`config.mk`:
```
export PLATFORM = ihp-sg13g2
export DESIGN_NAME = mem_arbiter
export DESIGN_NICKNAME = d
export VERILOG_FILES = /design/src/rtl/mem_arbiter.sv
export SDC_FILE = /design/constraint.sdc
export NUM_CORES = 1
export LEC_CHECK = 0
export ABC_AREA = 1
export BUFFER_PORTS_ARGS = -buffer_cell sg13g2_buf_2
export CORE_AREA = 18 18 422 425
export DETAILED_ROUTE_END_ITERATION = 12
export DIE_AREA = 0 0 440 443
export GPL_TIMING_DRIVEN = 0
export PLACE_DENSITY_LB_ADDON = 0.2
export SYNTH_ARGS = -nofsm -noshare
export SYNTH_HDL_FRONTEND = slang
export SYNTH_SLANG_ARGS = --single-unit
```
`constraint.sdc`:
```
create_clock -name i_clk -period 3.6 [get_ports i_clk]
set_input_delay 0.36 -clock i_clk [delete_from_list [all_inputs] [get_ports i_clk]]
set_output_delay 0.36 -clock i_clk [all_outputs]
set_load 0.03 [all_outputs]
```
`src/rtl/mem_arbiter.sv`:
```
// Round-robin arbiter that serialises block read/write requests from N_REQ
// requesters onto one block memory and returns one response at a time.
module mem_arbiter #(
  parameter int N_REQ      = 4,
  parameter int DEPTH      = 1024,
  parameter int SIZE       = 32,
  parameter int BLOCK_SIZE = 5,
  parameter int ADDR_SIZE  = 24
) (
  input  logic                                i_clk,
  input  logic                                i_rst,
  input  logic [N_REQ-1:0]                    i_req_valid,
  output logic [N_REQ-1:0]                    o_req_ready,
  input  logic [N_REQ-1:0]                    i_req_we,
  input  logic [N_REQ*ADDR_SIZE-1:0]          i_req_addr,
  input  logic [N_REQ*SIZE*BLOCK_SIZE-1:0]    i_req_data,
  input  logic [N_REQ*$clog2(BLOCK_SIZE)-1:0] i_req_size,
  output logic [N_REQ-1:0]                    o_rsp_valid,
  input  logic [N_REQ-1:0]                    i_rsp_ready,
  output logic [SIZE*BLOCK_SIZE-1:0]          o_rsp_data,
  output logic                                o_rsp_err,
  output logic [ADDR_SIZE-1:0]                o_mem_addr_w,
  output logic [SIZE*BLOCK_SIZE-1:0]          o_mem_data_w,
  output logic [$clog2(BLOCK_SIZE)-1:0]       o_mem_wr_size,
  output logic                                o_mem_wr_en,
  output logic [ADDR_SIZE-1:0]                o_mem_addr_r,
  input  logic [SIZE*BLOCK_SIZE-1:0]          i_mem_data
);

  localparam int DW  = SIZE * BLOCK_SIZE;
  localparam int SW  = $clog2(BLOCK_SIZE);
  localparam int IDW = $clog2(N_REQ);

  typedef enum logic [1:0] {
    IDLE  = 2'd0,
    ISSUE = 2'd1,
    RESP  = 2'd2
  } state_e;

  state_e               state_q, state_d;
  logic [IDW-1:0]       ptr_q;
  logic [IDW-1:0]       id_q;
  logic                 we_q;
  logic                 ok_q;

  logic [ADDR_SIZE-1:0] mem_addr_w_q;
  logic [DW-1:0]        mem_data_w_q;
  logic [SW-1:0]        mem_wr_size_q;
  logic                 mem_wr_en_q;
  logic [ADDR_SIZE-1:0] mem_addr_r_q;

  logic [N_REQ-1:0]     rsp_valid_q;
  logic [DW-1:0]        rsp_data_q;
  logic                 rsp_err_q;

  logic                 grant_found;
  logic [IDW-1:0]       grant_idx;
  logic                 sel_we;
  logic [ADDR_SIZE-1:0] sel_addr;
  logic [DW-1:0]        sel_data;
  logic [SW-1:0]        sel_size_raw;
  logic [SW-1:0]        sel_size;
  logic [ADDR_SIZE:0]   sel_end;
  logic                 sel_ok;

  // Search starts one past the last winner so every waiting requester is
  // served before anyone gets a second turn.
  always_comb begin
    // NOTE: every variable gets a default first so no path leaves it unassigned (no latch).
    grant_found = 1'b0;
    grant_idx   = '0;
    for (int i = 1; i <= N_REQ; i++) begin
      if (!grant_found && i_req_valid[(int'(ptr_q) + i) % N_REQ]) begin
        grant_found = 1'b1;
        grant_idx   = IDW'((int'(ptr_q) + i) % N_REQ);
      end
    end
  end

  assign sel_we       = i_req_we[grant_idx];
  assign sel_addr     = i_req_addr[grant_idx*ADDR_SIZE +: ADDR_SIZE];
  assign sel_data     = i_req_data[grant_idx*DW +: DW];
  assign sel_size_raw = i_req_size[grant_idx*SW +: SW];
  assign sel_size     = (sel_size_raw > SW'(BLOCK_SIZE)) ? SW'(BLOCK_SIZE) : sel_size_raw;

  // One extra bit so addr + length cannot wrap past the top of the address space.
  assign sel_end = {1'b0, sel_addr} +
                   (sel_we ? (ADDR_SIZE+1)'(sel_size) : (ADDR_SIZE+1)'(BLOCK_SIZE));
  assign sel_ok  = (sel_end <= (ADDR_SIZE+1)'(DEPTH));

  assign o_req_ready = (state_q == IDLE && grant_found && !i_rst)
                       ? (N_REQ'(1) << grant_idx) : '0;

  always_comb begin
    state_d = state_q;
    case (state_q)
      IDLE:    if (grant_found) state_d = ISSUE;
      ISSUE:   state_d = RESP;
      RESP:    if (i_rsp_ready[id_q]) state_d = IDLE;
      default: state_d = IDLE;
    endcase
  end

  always_ff @(posedge i_clk) begin
    // NOTE: sequential state uses non-blocking assignments so all registers update together.
    if (i_rst) begin
      state_q       <= IDLE;
      ptr_q         <= IDW'(N_REQ - 1);
      id_q          <= '0;
      we_q          <= 1'b0;
      ok_q          <= 1'b0;
      mem_addr_w_q  <= '0;
      mem_data_w_q  <= '0;
      mem_wr_size_q <= '0;
      mem_wr_en_q   <= 1'b0;
      mem_addr_r_q  <= '0;
      rsp_valid_q   <= '0;
      rsp_data_q    <= '0;
      rsp_err_q     <= 1'b0;
    end else begin
      state_q     <= state_d;
      mem_wr_en_q <= 1'b0;
      case (state_q)
        IDLE: begin
          if (grant_found) begin
            ptr_q <= grant_idx;
            id_q  <= grant_idx;
            we_q  <= sel_we;
            ok_q  <= sel_ok;
            // Memory ports are loaded on accept so they are valid for the ISSUE cycle.
            if (sel_we && sel_ok && sel_size != '0) begin
              mem_wr_en_q   <= 1'b1;
              mem_addr_w_q  <= sel_addr;
              mem_data_w_q  <= sel_data;
              mem_wr_size_q <= sel_size;
            end else if (!sel_we && sel_ok) begin
              mem_addr_r_q <= sel_addr;
            end
          end
        end
        ISSUE: begin
          rsp_valid_q <= N_REQ'(1) << id_q;
          rsp_err_q   <= !ok_q;
          rsp_data_q  <= (!we_q && ok_q) ? i_mem_data : '0;
        end
        RESP: begin
          if (i_rsp_ready[id_q]) begin
            rsp_valid_q <= '0;
            rsp_err_q   <= 1'b0;
            rsp_data_q  <= '0;
          end
        end
        default: ;
      endcase
    end
  end

  assign o_rsp_valid   = rsp_valid_q;
  assign o_rsp_data    = rsp_data_q;
  assign o_rsp_err     = rsp_err_q;
  assign o_mem_addr_w  = mem_addr_w_q;
  assign o_mem_data_w  = mem_data_w_q;
  assign o_mem_wr_size = mem_wr_size_q;
  assign o_mem_addr_r  = mem_addr_r_q;
  // Reset arriving during ISSUE must suppress the write already on the port.
  assign o_mem_wr_en   = mem_wr_en_q && !i_rst;

endmodule

```
Yosys cells after proc, flatten, opt, wreduce, memory -nomap -nowiden:

Cells that the tools add are included.
W data, S select, Z words.

* register bits after elaboration: 385

* multipliers: 3
* bitwise logic cells: 7
* shifts and indexed selects: 5
* add/subtract/negate cells: 5
* equality and inequality tests: 4
* $lt $le $gt $ge: 8
* reductions and logical operators: 30
* muxes and demuxes: 38

Operators by type and width (count)
* $shiftx A640 B11 Y160: 1
* $mux W160: 2
* $pmux W160 S2: 1
* $shiftx A96 B8 Y24: 1
* $add A24 B3 Y25: 1
* $le A25 B11 Y1 const B: 1
* $lt A3 B4 Y1 const B: 4
* $mux W1: 16
* $bmux W1 S2: 6
* $mux W2: 6
* $shiftx A12 B5 Y3: 1
* $logic_and A1 B1 Y1: 10
* $mul A2 B2 Y4 const B: 2
* $mux W4: 2
* $pmux W4 S2: 1
* $reduce_or A2 Y1: 4
* $shl A1 B2 Y4 const A: 2
* $logic_not A1 Y1: 7
* $lt A2 B3 Y1 const B: 2
* $mux W3: 2
* $pmux W2 S3: 1
* $reduce_and A2 Y1: 3
* $mul A2 B3 Y5 const B: 1
* $add A2 B1 Y2 const B: 2
* other kinds (14): 21

Logic depth before layout (Yosys ltp):

Gate-level depths: netlist of run 1.

* word-level depth: 27
* gate-level depth with buffers: 36
* gate-level depth less buffers: 30

Least setup slack after synthesis of run 1:

No wires, ideal clock.

* path kind: input -> register
* start point: in i_req_valid[1]
* end point: reg mem_data_w_q[0], in the netlist o_mem_data_w[0]
* arrival: 2532 ps
* library setup time: 119 ps
* cell stages on the path: 30
* slack: 949 ps
* required time: 3481 ps
* path through: inv_1 > nand2_1 > nand2_2 > nor2_1 > nor2_2 > nand3_1 > nor2b_1 > buf_4 > nor2_2 > buf_8 > buf_4 > nand2_1 > o21ai_1 > a221oi_1 > buf_1 > nor3_1 > nand3_1 > nor2_2 > nand2_2 > nor2_2 > a21oi_1 > nor3_2 > buf_8 > nand2_2 > nor2b_2 > buf_8 > buf_16 > buf_16 > nor2_2 > nor2_2

* word-level cells in the longest chain between the ends: 23
* elaborated cells on any way between the ends: 43

RTL lines
* start, declared: line 12 `input logic [N_REQ-1:0] i_req_valid,`
* $bmux W1 S2: line 73 `if (!grant_found && i_req_valid[(int'(ptr_q) + i) % N_REQ]) begin`
* $mux W1 (not written as such) (2 in series): line 73
* $mux W1: line 73
* $logic_not A1 Y1: line 73
* $logic_and A1 B1 Y1: line 73
* $mux W1: line 73
* $logic_not A1 Y1: line 73
* $logic_and A1 B1 Y1: line 73
* [5 not listed]
* $shiftx A12 B5 Y3: line 83 `assign sel_size_raw = i_req_size[grant_idx*SW +: SW];`
* $gt A3 B3 Y1: line 84 `assign sel_size = (sel_size_raw > SW'(BLOCK_SIZE)) ? SW'(BLOCK_SIZE) : sel_size_raw;`
* $mux W3: line 84
* $mux W3: line 88 `(sel_we ? (ADDR_SIZE+1)'(sel_size) : (ADDR_SIZE+1)'(BLOCK_SIZE));`
* $add A24 B3 Y25: line 87 `assign sel_end = {1'b0, sel_addr} +`
* $le A25 B11 Y1: line 89 `assign sel_ok = (sel_end <= (ADDR_SIZE+1)'(DEPTH));`
* $logic_and A1 B1 Y1 (2 in series): line 131 `if (sel_we && sel_ok && sel_size != '0) begin`
* $reduce_and A3 Y1 (no source line)
* end signal, assigned: line 134 `mem_data_w_q <= sel_data;`
* end, declared: line 47 `logic [DW-1:0] mem_data_w_q;`

Parallel ways exist; a longest one is shown, timed or not. The select of a mux whose other input is x is not followed.
A chain may end at the register's enable or synchronous reset.

Worst setup path in the final report of run 1:

* start point: reg ptr_q[0]
* end point: reg mem_addr_w_q[8], in the netlist o_mem_addr_w[8]

* word-level cells in the longest chain between the ends: 24
* elaborated cells on any way between the ends: 45

RTL lines
* start, declared: line 41 `logic [IDW-1:0] ptr_q;`
* start signal, assigned: line 108 `ptr_q <= IDW'(N_REQ - 1);`
* start signal, assigned: line 126 `ptr_q <= grant_idx;`
* $add A2 B1 Y2: line 73, 75
* $bmux W1 S2: line 73
* $mux W1 (not written as such) (2 in series): line 73
* $mux W1: line 73
* $logic_not A1 Y1: line 73
* $logic_and A1 B1 Y1: line 73
* $mux W1: line 73
* $logic_not A1 Y1: line 73
* [6 not listed]
* $shiftx A12 B5 Y3: line 83
* $gt A3 B3 Y1: line 84
* $mux W3: line 84
* $mux W3: line 88
* $add A24 B3 Y25: line 87
* $le A25 B11 Y1: line 89
* $logic_and A1 B1 Y1 (2 in series): line 131
* $reduce_and A3 Y1 (no source line)
* end signal, assigned: line 133 `mem_addr_w_q <= sel_addr;`
* end, declared: line 46 `logic [ADDR_SIZE-1:0] mem_addr_w_q;`

Parallel ways exist; a longest one is shown, timed or not. The select of a mux whose other input is x is not followed.

==> results of run 1 <==
==> repair_timing <==
action / in CTS / in global routing
pin swaps: 21 / 176
setup endpoints to repair: 213 / 201
gates cloned: 0 / 0
hold buffers: 0 / 0
setup buffers: 24 / 33
resized for setup: 131 / 139
==> metrics by stage <==
step                      util, %  std cells  hold slack, ns
final                        38.3       4668           0.251
after detailed placement     34.9       4543           0.263
after global placement       33.8       4300           0.264
after floorplan                 -       2999           0.294
after CTS                    37.2       4633           0.149
after global routing         38.2       4664           0.151
==> worst paths after layout <==
kind | end | cells after the start
worst max-delay path | o_mem_addr_w[8] | 34
worst min-delay path | o_rsp_data[142] | 3
worst min register to register | o_mem_addr_r[14] | 2
worst max register to register | o_mem_addr_w[8] | 34
==> cell usage after synthesis, drive strengths merged, types with 3 or more instances <==
cell type and count:
a221oi 5, nor2 576, a22oi 490, o21ai 16, buf 271, nor2b 15, nand2 290, nor3 47
nand2b 5, and3 5, a21oi 34, xnor2 3, and2 164, inv 75, nand3 44, nand4 187
dfrbpq 385
==> sequential cells by signal (all words and copies together), names as in the netlist <==
| signal | cells |
|---|---|
| mem_wr_en_q | 1 |
| o_rsp_err | 1 |
| state_q | 2 |
| o_mem_wr_size | 3 |
| o_mem_addr_w | 24 |
| o_mem_data_w | 160 |
| id_q | 2 |
| o_rsp_valid | 4 |
| ok_q | 1 |
| we_q | 1 |
| o_mem_addr_r | 24 |
| ptr_q | 2 |
| o_rsp_data | 160 |
==> area by class of cell <==
cell class	count	share of cell area (%)
plain buffers	265	5.14
clock buffers	66	4.79
tie cells	385	4.47
flip-flops and latches	385	30.2
repair buffers	1604	25.4
multi-input cells	1883	29.2
clock inverters	1	0.00872
inverters	75	0.729
diodes	4	0.0349
==> report_power, final <==
part           internal (W)  total, W  switching, W
clock network       0.00266   0.00412       0.00145
registers           0.00600   0.00606     0.0000557
logic               0.00525    0.0153        0.0100
total                0.0139    0.0255        0.0115
==> routing by layer <==
metal   share of wire (%)  global-route usage, %  up-vias  routed length, µm
Metal2                 48                   31.0    13100             101000
Metal5               0.24                 0.0397        -                516
Metal1                  -                      -    13200                  -
Metal3                 46                   22.5     1222              98300
Metal4                5.7                  0.809       49              12100
==> cells by family after synthesis <==
logic type                Yosys count
buffers and inverters             346
DFF                               385
other                               1
AOI/OAI and AO/OA                 545
and+or+nand+nor                  1334
xor gates and xnor gates            4
==> worst max-delay path, delay by kind of cell, from the launching register on <==
kind | cells | cell delay [ns]
buffers and inverters | 18 | 1.46
AND/OR/NAND/NOR | 12 | 1.23
AO/OA/AOI/OAI | 3 | 0.28
flip-flops | 1 | 0.22
XOR/XNOR | 1 | 0.11
==> PnR_summary.wiki, run 1 <==
{| class="wikitable"
! Metric !! Value
|-
| Run status || finished, violations left
|-
| Failing checks || fanout limit
|-
| Iteration-0 DRC Markers || 2,204
|-
| CTS Buf Count || 58
|-
| Xor-xnor portion of the synthesized cell area || 0.143%
|-
| Final hold violation count || 0
|-
| Clock root buffer master || sg13g2_buf_16
|-
| Slack of the worst reg-to-reg path || 0.16 ns
|-
| Flip-flop cell with the highest count after synthesis || sg13g2_dfrbpq_1
|-
| Residual overflow from global routing || 0
|-
| Initial DRT Pass Iterations || 5
|-
| Total number of nets in the final design || 5,579
|-
| Final worst path period share || between 90% and 100%
|-
| Cell Rows || between 100 and 150
|-
| Via density per instance || 5.92
|-
| Estimated wirelength of the detail-placed design || about 180,000 µm
|-
| Post-synthesis instance area || 0.0407 mm²
|-
| Clk sink count || 385
|-
| Worst hold-check path type || in -> reg
|-
| Count of buffers from port buffering || 1,301
|-
| Chip Width || 440 µm
|-
| Fin area || 0.0625 mm²
|-
| Post-synthesis average cell area || 15.5 µm²
|-
| Largest family of logic cells by synthesized area || simple AND/OR/NAND/NOR gates
|-
| Crit Path Class || reg -> reg
|-
| Launch point of the critical path || ptr_q[0]
|-
| Static leakage || approximately 6700 nW
|-
| Die outline height || 443 µm
|-
| Critical Path Max Stage Delay || 0.22 ns
|-
| Number of pins with negative max-slew slack in the final report || 0
|-
| Fill cells || 10,700
|-
| Worst path arrival time || 3.61 ns
|-
| Maximum clock path buffer count || 3
|-
| Crit path launch type || flip-flop
|-
| Aggregate routed wire length || between 200,000 and 250,000 µm
|-
| Via Count || 27,600
|-
| Placed instance area || 0.0570 mm²
|-
| Post-detailed-route DRC marker count || 0
|-
| Initial antenna violation count || 8
|-
| Wire length of the first global-routing pass || 273,000 µm
|-
| Area fraction of the dominant cell type after synthesis || 46.4%
|-
| Die outline area || 0.195 mm²
|-
| N_taps || 0
|-
| Maximum fanout encountered on the critical timing path || 8
|-
| Most used cells in the layout excluding fill and tap cells || sg13g2_buf_2, sg13g2_a22oi_1, sg13g2_tiehi
|-
| Gate count after technology mapping || 2,615
|-
| Core area || 0.163 mm²
|-
| Yosys cell types || 31
|-
| Cell taking the most area after synthesis || sg13g2_dfrbpq_1
|-
| Routability cong. || just over 0.7
|-
| Antenna Nets Post-Route || 0
|-
| Total negative slack || 0 ns
|-
| CP max stage cell || sg13g2_dfrbpq_2
|-
| Slew at the pin closest to its max-slew limit || 0.456 ns
|-
| Pre-CTS setup slack || -1.82 ns
|-
| Clock slew at the register clock pins of the worst setup and hold paths || 0.03 ns
|-
| CTS H-Tree Depth || 3
|-
| Worst Setup End Kind || flip-flop
|-
| Area grow syn2layout || 53.6%
|-
| Multiplexer area fraction after synthesis || 0%
|-
| Max-cap viol count || 0
|-
| Area fraction in compound gates after synthesis || 14.4%
|-
| Commonest non-fill, non-tap cell in the layout || sg13g2_buf_2
|-
| TritonCTS clock tree || built
|-
| Synthesis-stage register bit count || 385
|-
| Total power || 0.0255 W
|-
| Achievable clock frequency || 291 MHz
|-
| Fraction of layout cells with a size suffix above 1 || 41.9%
|-
| Simple-gate area share of the yosys netlist || a little under a third
|-
| Most repeated library cell on the critical path || sg13g2_buf_16
|-
| Pins over their fanout limit || 1
|-
| Total track usage || between 10% and 20%
|-
| Endpoints failing setup || 0
|-
| Required @ worst endpoint || about 3.8 ns
|-
| Max-slew headroom at the worst pin || around four fifths
|-
| Initial cell density of the core || around 25%
|-
| Largest cells by area after synthesis || sg13g2_dfrbpq_1, sg13g2_a22oi_1, sg13g2_nor2_2, sg13g2_nand4_1, sg13g2_nand2_1
|-
| Clock latency at the later pin of the worst-skew pair || 0.30 ns
|-
| Synth warnings || 1
|-
| Crit path setup slack, layout || 0.164 ns
|-
| Area taken by multi-input logic gates || 0.0182 mm²
|-
| Largest net degree at the start of global routing || 11
|-
| Final Skew || 0.0105 ns
|-
| Sequential cell area || 0.0189 mm²
|-
| Number of placed I/O pins || approximately 1,300
|-
| Part of the Yosys area used for sequential elements || between 40% and 50%
|-
| Worst hold start || i_mem_data[142]
|-
| Unrepaired setup endpoints after global routing || yes
|-
| Average wire per cell in the routed design || about 45 µm
|-
| Pwr per Cell Area || 408 mW/mm²
|-
| Worst reg2reg startpoint || ptr_q[0]
|-
| Via count of the first global-routing pass || 27,500
|-
| IR Drop Worst-Case VDD || 0.0128 V
|-
| Post-route minimum period || approximately 3.4 ns
|}
No activity file was read; power rests on OpenSTA's default activity.
==> run 2: changes to the inputs <==
Settings changed: BUFFER_PORTS_ARGS -buffer_cell sg13g2_buf_2 to not set, CORE_AREA 18 18 422 425 to 18 18 426 429, DIE_AREA 0 0 440 443 to 0 0 444 447, DONT_BUFFER_PORTS set to 1.
==> run 2 against run 1 <==
Effect of this change: the flow finishes with violations (fanout limit, setup timing); clock skew increased by 0.0084 ns; final cell count decreased by 26%; sequential share of layout area increased by 5.0 points; routed wire length decreased by 2.4%; die area increased by 1.8%; sequential cell count unchanged; via count decreased by 16%; largest cell class is now registers; largest power group unchanged; global-route usage decreased by 0.56 points; critical endpoint is now o_mem_data_w[133].
==> PnR_summary.wiki, run 2 (synthesis results as in run 1) <==
{| class="wikitable"
! Metric !! Value
|-
| Run status || finished, violations left
|-
| Failing checks || fanout limit, setup timing
|-
| Largest net degree at the start of global routing || 11 (unchanged)
|-
| CTS H-Tree Depth || 3 (unchanged)
|-
| Cell Rows || 108 (+0.93%)
|-
| Routability cong. || 0.758 (+7.7%)
|-
| Maximum fanout encountered on the critical timing path || 8 (unchanged)
|-
| IR Drop Worst-Case VDD || 0.0164 V (+28%)
|-
| Clk sink count || 385 (unchanged)
|-
| CP delay by family, top || simple AND/OR/NAND/NOR gates
|-
| Die outline height || 447 µm (+0.90%)
|-
| Achievable clock frequency || 262 MHz (-10%)
|-
| Final worst path period share || 106% (+11 points)
|-
| Static leakage || 7420 nW (+11%)
|-
| Clock root buffer master || sg13g2_buf_16
|-
| Final Skew || 0.0190 ns (+0.00843 ns)
|-
| Count of buffers from port buffering || 0 (-100%)
|-
| Initial DRT Pass Iterations || 5 (unchanged)
|-
| Maximum clock path buffer count || 3 (unchanged)
|-
| Number of placed I/O pins || 1,303 (unchanged)
|-
| Total number of nets in the final design || 4,361 (-22%)
|-
| Initial cell density of the core || 24.4% (-0.46 points)
|-
| Fraction of layout cells with a size suffix above 1 || 20.6% (-21 points)
|-
| Launch point of the critical path || ptr_q[0]
|-
| Depth of the critical timing path with buffers and inverters included || 35 (+2.9%)
|-
| Final worst hold slack || 0.170 ns (-0.0805 ns)
|-
| Number of placed instances, taps included || 3,238 (-29%)
|-
| Endpoint of the most critical register-to-register path || o_mem_data_w[133]
|-
| Number of pins with negative max-slew slack in the final report || 0 (unchanged)
|-
| Combinational Power Share || 59.8% (-0.2 points)
|-
| Final hold violation count || 0 (unchanged)
|-
| Count of placed standard cells in the final layout, fillers left out || 3,453 (-26%)
|-
| Sequential cell area || 0.0189 mm² (unchanged)
|-
| CTS Buf Count || 58 (unchanged)
|-
| Most used cells in the layout excluding fill and tap cells || sg13g2_a22oi_1, sg13g2_buf_1, sg13g2_tiehi
|-
| Worst path arrival time || 4.01 ns (+0.40 ns)
|-
| Via Count || 23,200 (-16%)
|-
| Area taken by multi-input logic gates || 0.0185 mm² (+1.4%)
|-
| N_taps || 0 (unchanged)
|-
| Post-route minimum period || 3.82 ns (+0.382 ns)
|-
| Unrepaired setup endpoints after global routing || yes
|-
| Switching share of power || 45.6% (+0.27 points)
|-
| Area grow syn2layout || 31.8%
|-
| Fill cells || 11,000 (+2.2%)
|-
| Worst Setup End Kind || flip-flop
|-
| Crit path launch type || flip-flop
|-
| WP buf/inv || 14 (-4)
|-
| Initial antenna violation count || 12 (+4)
|-
| Iteration-0 DRC Markers || 2,004 (-9.1%)
|-
| Clock latency at the later pin of the worst-skew pair || 0.32 ns (+0.02 ns)
|-
| Wire length of the first global-routing pass || 260,000 µm (-4.8%)
|-
| Total track usage || 12.8% (-0.56 points)
|-
| Average wire per cell in the routed design || 59.8 µm (+32%)
|-
| Crit Path Class || reg -> reg
|-
| Residual overflow from global routing || 0 (unchanged)
|-
| CP max stage cell || sg13g2_nand4_1
|-
| Most repeated library cell on the critical path || sg13g2_nand2_1
|-
| Int Pwr || 0.0140 W (+0.77%)
|-
| Worst hold-check path type || in -> reg
|-
| Chip Width || 444 µm (+0.91%)
|-
| Via density per instance || 6.73 (+14%)
|-
| Pins over their fanout limit || 1 (unchanged)
|-
| Switch Pwr || 0.0118 W (+1.9%)
|-
| Critical Path Max Stage Delay || 0.33 ns (+0.11 ns)
|-
| Clock share of power || 16.1% (about the same)
|-
| TritonCTS clock tree || built
|-
| Antenna Nets Post-Route || 0 (unchanged)
|-
| Number of cells on the worst reg-to-reg path || 35 (+2.9%)
|-
| Aggregate routed wire length || 206,000 µm (-2.4%)
|-
| Max-slew headroom at the worst pin || 77.5% (-4.3 points)
|-
| Endpoints failing setup || 168 (+168)
|-
| Required @ worst endpoint || 3.79 ns (+0.02 ns)
|-
| Pwr per Cell Area || 481 mW/mm² (+18%)
|-
| Crit path setup slack, layout || -0.218 ns (-0.382 ns)
|-
| Commonest non-fill, non-tap cell in the layout || sg13g2_a22oi_1
|-
| Max-cap viol count || 0 (unchanged)
|-
| Core area || 0.166 mm² (+1.9%)
|-
| Reg power frac || 24.2% (+0.4 points)
|-
| Slew at the pin closest to its max-slew limit || 0.563 ns (+0.107 ns)
|-
| Slack of the worst reg-to-reg path || -0.22 ns (-0.38 ns)
|-
| Via count of the first global-routing pass || 22,800 (-17%)
|-
| Post-detailed-route DRC marker count || 0 (unchanged)
|-
| Capturing element of the worst setup path || o_mem_data_w[133]
|-
| Worst reg2reg startpoint || ptr_q[0]
|-
| Die outline area || 0.198 mm² (+1.8%)
|-
| Clock slew at the register clock pins of the worst setup and hold paths || 0.03 ns (about the same)
|-
| Estimated wirelength of the detail-placed design || 180,000 µm (-2.2%)
|}
run 2: how the worst min path moves through the flow:
| stage | from | end | slack [ns] | depth (start not counted) |
|---|---|---|---|---|
| 5_1_grt | i_mem_data[78] | o_rsp_data[78] | 0.08 | 2 |
| 3_3_place_gp | ok_q | ok_q | 0.31 | 2 |
| 4_1_cts | i_mem_data[49] | o_rsp_data[49] | 0.08 | 2 |
| 3_5_place_dp | ok_q | ok_q | 0.32 | 2 |
| 2_1_floorplan | ok_q | ok_q | 0.29 | 2 |
| 6_report | i_mem_data[78] | o_rsp_data[78] | 0.17 | 2 |
run 2: power by group through the flow:
| stage | logic [W] | registers, W | clock network, W |
|---|---|---|---|
| floorplan | 0.00734 | 0.00620 | 0 |
| global placement | 0.0122 | 0.00628 | 0 |
| detailed placement | 0.0136 | 0.00628 | 0 |
| CTS | 0.0149 | 0.00624 | 0.00416 |
| global route | 0.0167 | 0.00624 | 0.00434 |
| finish | 0.0154 | 0.00623 | 0.00414 |
run 2: final cells by class:
| cell class | count | share of cell area [%] |
|---|---|---|
| inverters | 75 | 0.864 |
| multi-input cells | 1883 | 34.5 |
| repair buffers | 394 | 11.9 |
| plain buffers | 257 | 6.67 |
| clock inverters | 2 | 0.0203 |
| tie cells | 385 | 5.22 |
| flip-flops and latches | 385 | 35.2 |
| diodes | 6 | 0.0610 |
| clock buffers | 66 | 5.59 |
run 2: metrics by stage:
| stage | setup WS, ns | utilization [%] | total power [W] | setup TNS, ns | cell area (µm²) |
|---|---|---|---|---|---|
| 5_1_grt | -0.605 | 32.2 | 0.0273 | -104.84 | 53600 |
| 3_3_place_gp | -1.22 | 26.1 | 0.0184 | -209.57 | 43400 |
| 2_1_floorplan | 0.949 | - | 0.0135 | 0 | 43400 |
| 6_report | -0.218 | 32.2 | 0.0258 | -11.15 | 53600 |
| 4_1_cts | -0.510 | 31.1 | 0.0253 | -75.55 | 51800 |
| 3_5_place_dp | -3.14 | 27.2 | 0.0199 | -581.65 | 45200 |
run 2: per-layer routing:
| layer | track usage [%] | up-vias | wire length, µm |
|---|---|---|---|
| Metal2 | 29.0 | 11300 | 98400 |
| Metal4 | 1.85 | 68 | 12700 |
| Metal1 | - | 10800 | - |
| Metal3 | 21.1 | 1033 | 94200 |
| Metal5 | 0.205 | - | 1100 |
run 2: timing repair:
item / 4_1_cts / 5_1_grt
hold buffers: 0 / 0
setup buffers: 91 / 82
gates resized for setup: 321 / 145
endpoints found under the setup margin: 213 / 217
pin swaps: 142 / 111
cloned: 0 / 0
==> run 3: changes to the inputs <==
Settings changed: SETUP_SLACK_MARGIN set to 0.3.
==> run 3 against run 2 <==
Effect of this change: the flow still finishes with violations (fanout limit, setup timing); first-iteration DRC count is 2.4% lower; combinational power hardly changed; sequential power hardly changed; sequential share of layout area is 0.68 points higher; clock power hardly changed; global-route usage hardly changed; largest cell class unchanged.
==> PnR_summary.wiki, run 3 (synthesis results as in run 1) <==
{| class="wikitable"
! Metric !! Value
|-
| Via count of the first global-routing pass || 22,600 (-0.72%)
|-
| Worst hold-check path type || in -> reg
|-
| Post-detailed-route DRC marker count || 0 (unchanged)
|-
| Clock latency at the later pin of the worst-skew pair || 0.32 ns (about the same)
|-
| Worst path arrival time || 4.14 ns (+0.13 ns)
|-
| Initial antenna violation count || 12 (unchanged)
|-
| CTS H-Tree Depth || 3 (unchanged)
|-
| Slew at the pin closest to its max-slew limit || 0.575 ns (+0.0112 ns)
|-
| Unrepaired setup endpoints after global routing || yes
|-
| Critical Path Max Stage Delay || 0.32 ns (about the same)
|-
| Wire length on Metal2 || 98,000 µm (-0.46%)
|-
| Hold Path Stages || 2 (unchanged)
|-
| Clock slew at the register clock pins of the worst setup and hold paths || 0.03 ns (about the same)
|-
| Max-slew headroom at the worst pin || 77.1% (-0.45 points)
|-
| End-of-flow core utilization || 31.6% (-0.61 points)
|-
| Most repeated library cell on the critical path || sg13g2_nand2_1
|-
| Worst Setup End Kind || flip-flop
|-
| Post-route minimum period || 3.96 ns (+0.139 ns)
|-
| Residual overflow from global routing || 0 (unchanged)
|-
| CTS Buf Count || 58 (unchanged)
|-
| Total track usage || 12.8% (-0.034 points)
|-
| Chip Width || 444 µm (unchanged)
|-
| Maximum clock path buffer count || 3 (unchanged)
|-
| Pins over their fanout limit || 1 (unchanged)
|-
| Routability cong. || 0.758 (unchanged)
|-
| Via density per instance || 6.81 (+1.2%)
|-
| Count of buffers from port buffering || 0 (unchanged)
|-
| Fill cells || 11,000 (+0.33%)
|-
| CP max stage cell || sg13g2_nand4_1
|-
| Required @ worst endpoint || 3.79 ns (about the same)
|-
| Failing checks || fanout limit, setup timing
|-
| Most used cells in the layout excluding fill and tap cells || sg13g2_a22oi_1, sg13g2_buf_1, sg13g2_tiehi
|-
| Aggregate routed wire length || 206,000 µm (-0.31%)
|-
| Initial DRT Pass Iterations || 5 (unchanged)
|-
| Run status || finished, violations left
|-
| Fraction of layout cells with a size suffix above 1 || 20.7% (+0.12 points)
|-
| Pwr per Cell Area || 485 mW/mm² (+0.80%)
|-
| Crit path launch type || flip-flop
|-
| Initial cell density of the core || 24.4% (unchanged)
|-
| Slack of the worst reg-to-reg path || -0.36 ns (-0.14 ns)
|-
| Estimated wirelength of the detail-placed design || 180,000 µm (unchanged)
|-
| Total negative slack || -42.42 ns (-31.26 ns)
|-
| Area grow syn2layout || 29.3%
|-
| Antenna Nets Post-Route || 0 (unchanged)
|-
| IR Drop Worst-Case VDD || 0.0247 V (+50%)
|-
| Achievable clock frequency || 253 MHz (-3.5%)
|-
| Iteration-0 DRC Markers || 1,955 (-2.4%)
|-
| Count of placed standard cells in the final layout, fillers left out || 3,404 (-1.4%)
|-
| Endpoints failing setup || 205 (+22%)
|-
| Wire length of the first global-routing pass || 259,000 µm (-0.36%)
|-
| Die outline height || 447 µm (unchanged)
|-
| Final Skew || 0.0191 ns (+0.000178 ns)
|-
| Pre-CTS setup slack || -3.14 ns (unchanged)
|-
| Average wire per cell in the routed design || 60.5 µm (+1.1%)
|-
| Cell Rows || 108 (unchanged)
|-
| Number of pins with negative max-slew slack in the final report || 0 (unchanged)
|-
| Largest net degree at the start of global routing || 11 (unchanged)
|-
| Clk sink count || 385 (unchanged)
|-
| Total number of nets in the final design || 4,312 (-1.1%)
|-
| Number of placed instances, taps included || 3,238 (unchanged)
|-
| Max-cap viol count || 0 (unchanged)
|-
| Crit path setup slack, layout || -0.357 ns (-0.139 ns)
|-
| Metal4 Routed Length || 12,700 µm (about the same)
|-
| Static leakage || 7460 nW (+0.57%)
|-
| Maximum fanout encountered on the critical timing path || 8 (unchanged)
|-
| Die outline area || 0.198 mm² (unchanged)
|-
| Final hold violation count || 0 (unchanged)
|-
| Via Count || 23,200 (-0.21%)
|-
| Metal3 wire len || 94,000 µm (-0.20%)
|-
| Commonest non-fill, non-tap cell in the layout || sg13g2_a22oi_1
|-
| Total power || 0.0255 W (-1.1%)
|-
| Number of placed I/O pins || 1,303 (unchanged)
|-
| Clock root buffer master || sg13g2_buf_16
|-
| N_taps || 0 (unchanged)
|-
| Final worst path period share || 110% (+3.9 points)
|-
| Number of cells on the worst reg-to-reg path || 32 (-8.6%)
|-
| Core area || 0.166 mm² (unchanged)
|-
| Crit Path Class || reg -> reg
|-
| TritonCTS clock tree || built
|}
## run 3: cell types whose count changed in the layout (fill, tap and decap cells not counted), sizes merged
cell	previous run	this run
buf	717	668
## run 3: routing by layer
metal	vias up	part of all wire, %	global-route usage, %
Metal1	10700	-	-
Metal2	11300	48	28.9
Metal3	1088	46	21.0
Metal4	60	6.2	1.77
Metal5	-	0.54	0.205
## run 3: worst paths after layout
path	from	end
setup / recovery	ptr_q[0]	o_mem_data_w[133]
hold reg to reg	ok_q	ok_q
hold / removal	i_mem_data[78]	o_rsp_data[78]
setup reg to reg	ptr_q[0]	o_mem_data_w[133]
## run 3: critical path, delay by kind of cell, from the launching register on
family,cells,cell delay (ns)
compound gates,3,0.55
xor+xnor,2,0.21
buf+inv,14,1.61
flops,1,0.19
simple gates,13,1.26
## run 3: final cells by class
type                    instances  area, µm²  area share (%)
multi-input cells            1883      18400            35.1
tie cells                     385       2790            5.32
inverters                      75        439           0.835
plain buffers                 271       3760            7.16
clock inverters                 2       10.9          0.0207
repair buffers                331       5220            9.92
clock buffers                  66       2990            5.70
flip-flops and latches        385      18900            35.9
diodes                          6       32.7          0.0621
## run 3: per-stage QoR
| stage | area (µm²) | hold WS, ns |
|---|---|---|
| finish | 52600 | 0.173 |
| floorplan | 43400 | 0.294 |
| detailed placement | 45200 | 0.317 |
| global placement | 43400 | 0.311 |
| global route | 52600 | 0.0854 |
| CTS | 51500 | 0.0810 |
## run 3: repair_timing
item | 4_1_cts | 5_1_grt
setup buffers | 54 | 32
hold buffers | 0 | 0
resized for setup | 308 | 72
hold endpoints to repair | 0 | 0
endpoints found under the setup margin | 213 | 213
pin swaps | 134 | 70
## run 3: where the power goes
| part | total, W | switching [W] | internal (W) |
|---|---|---|---|
| logic | 0.0151 | 0.0100 | 0.00514 |
| registers | 0.00623 | 0.000226 | 0.00600 |
| clock network | 0.00414 | 0.00147 | 0.00266 |
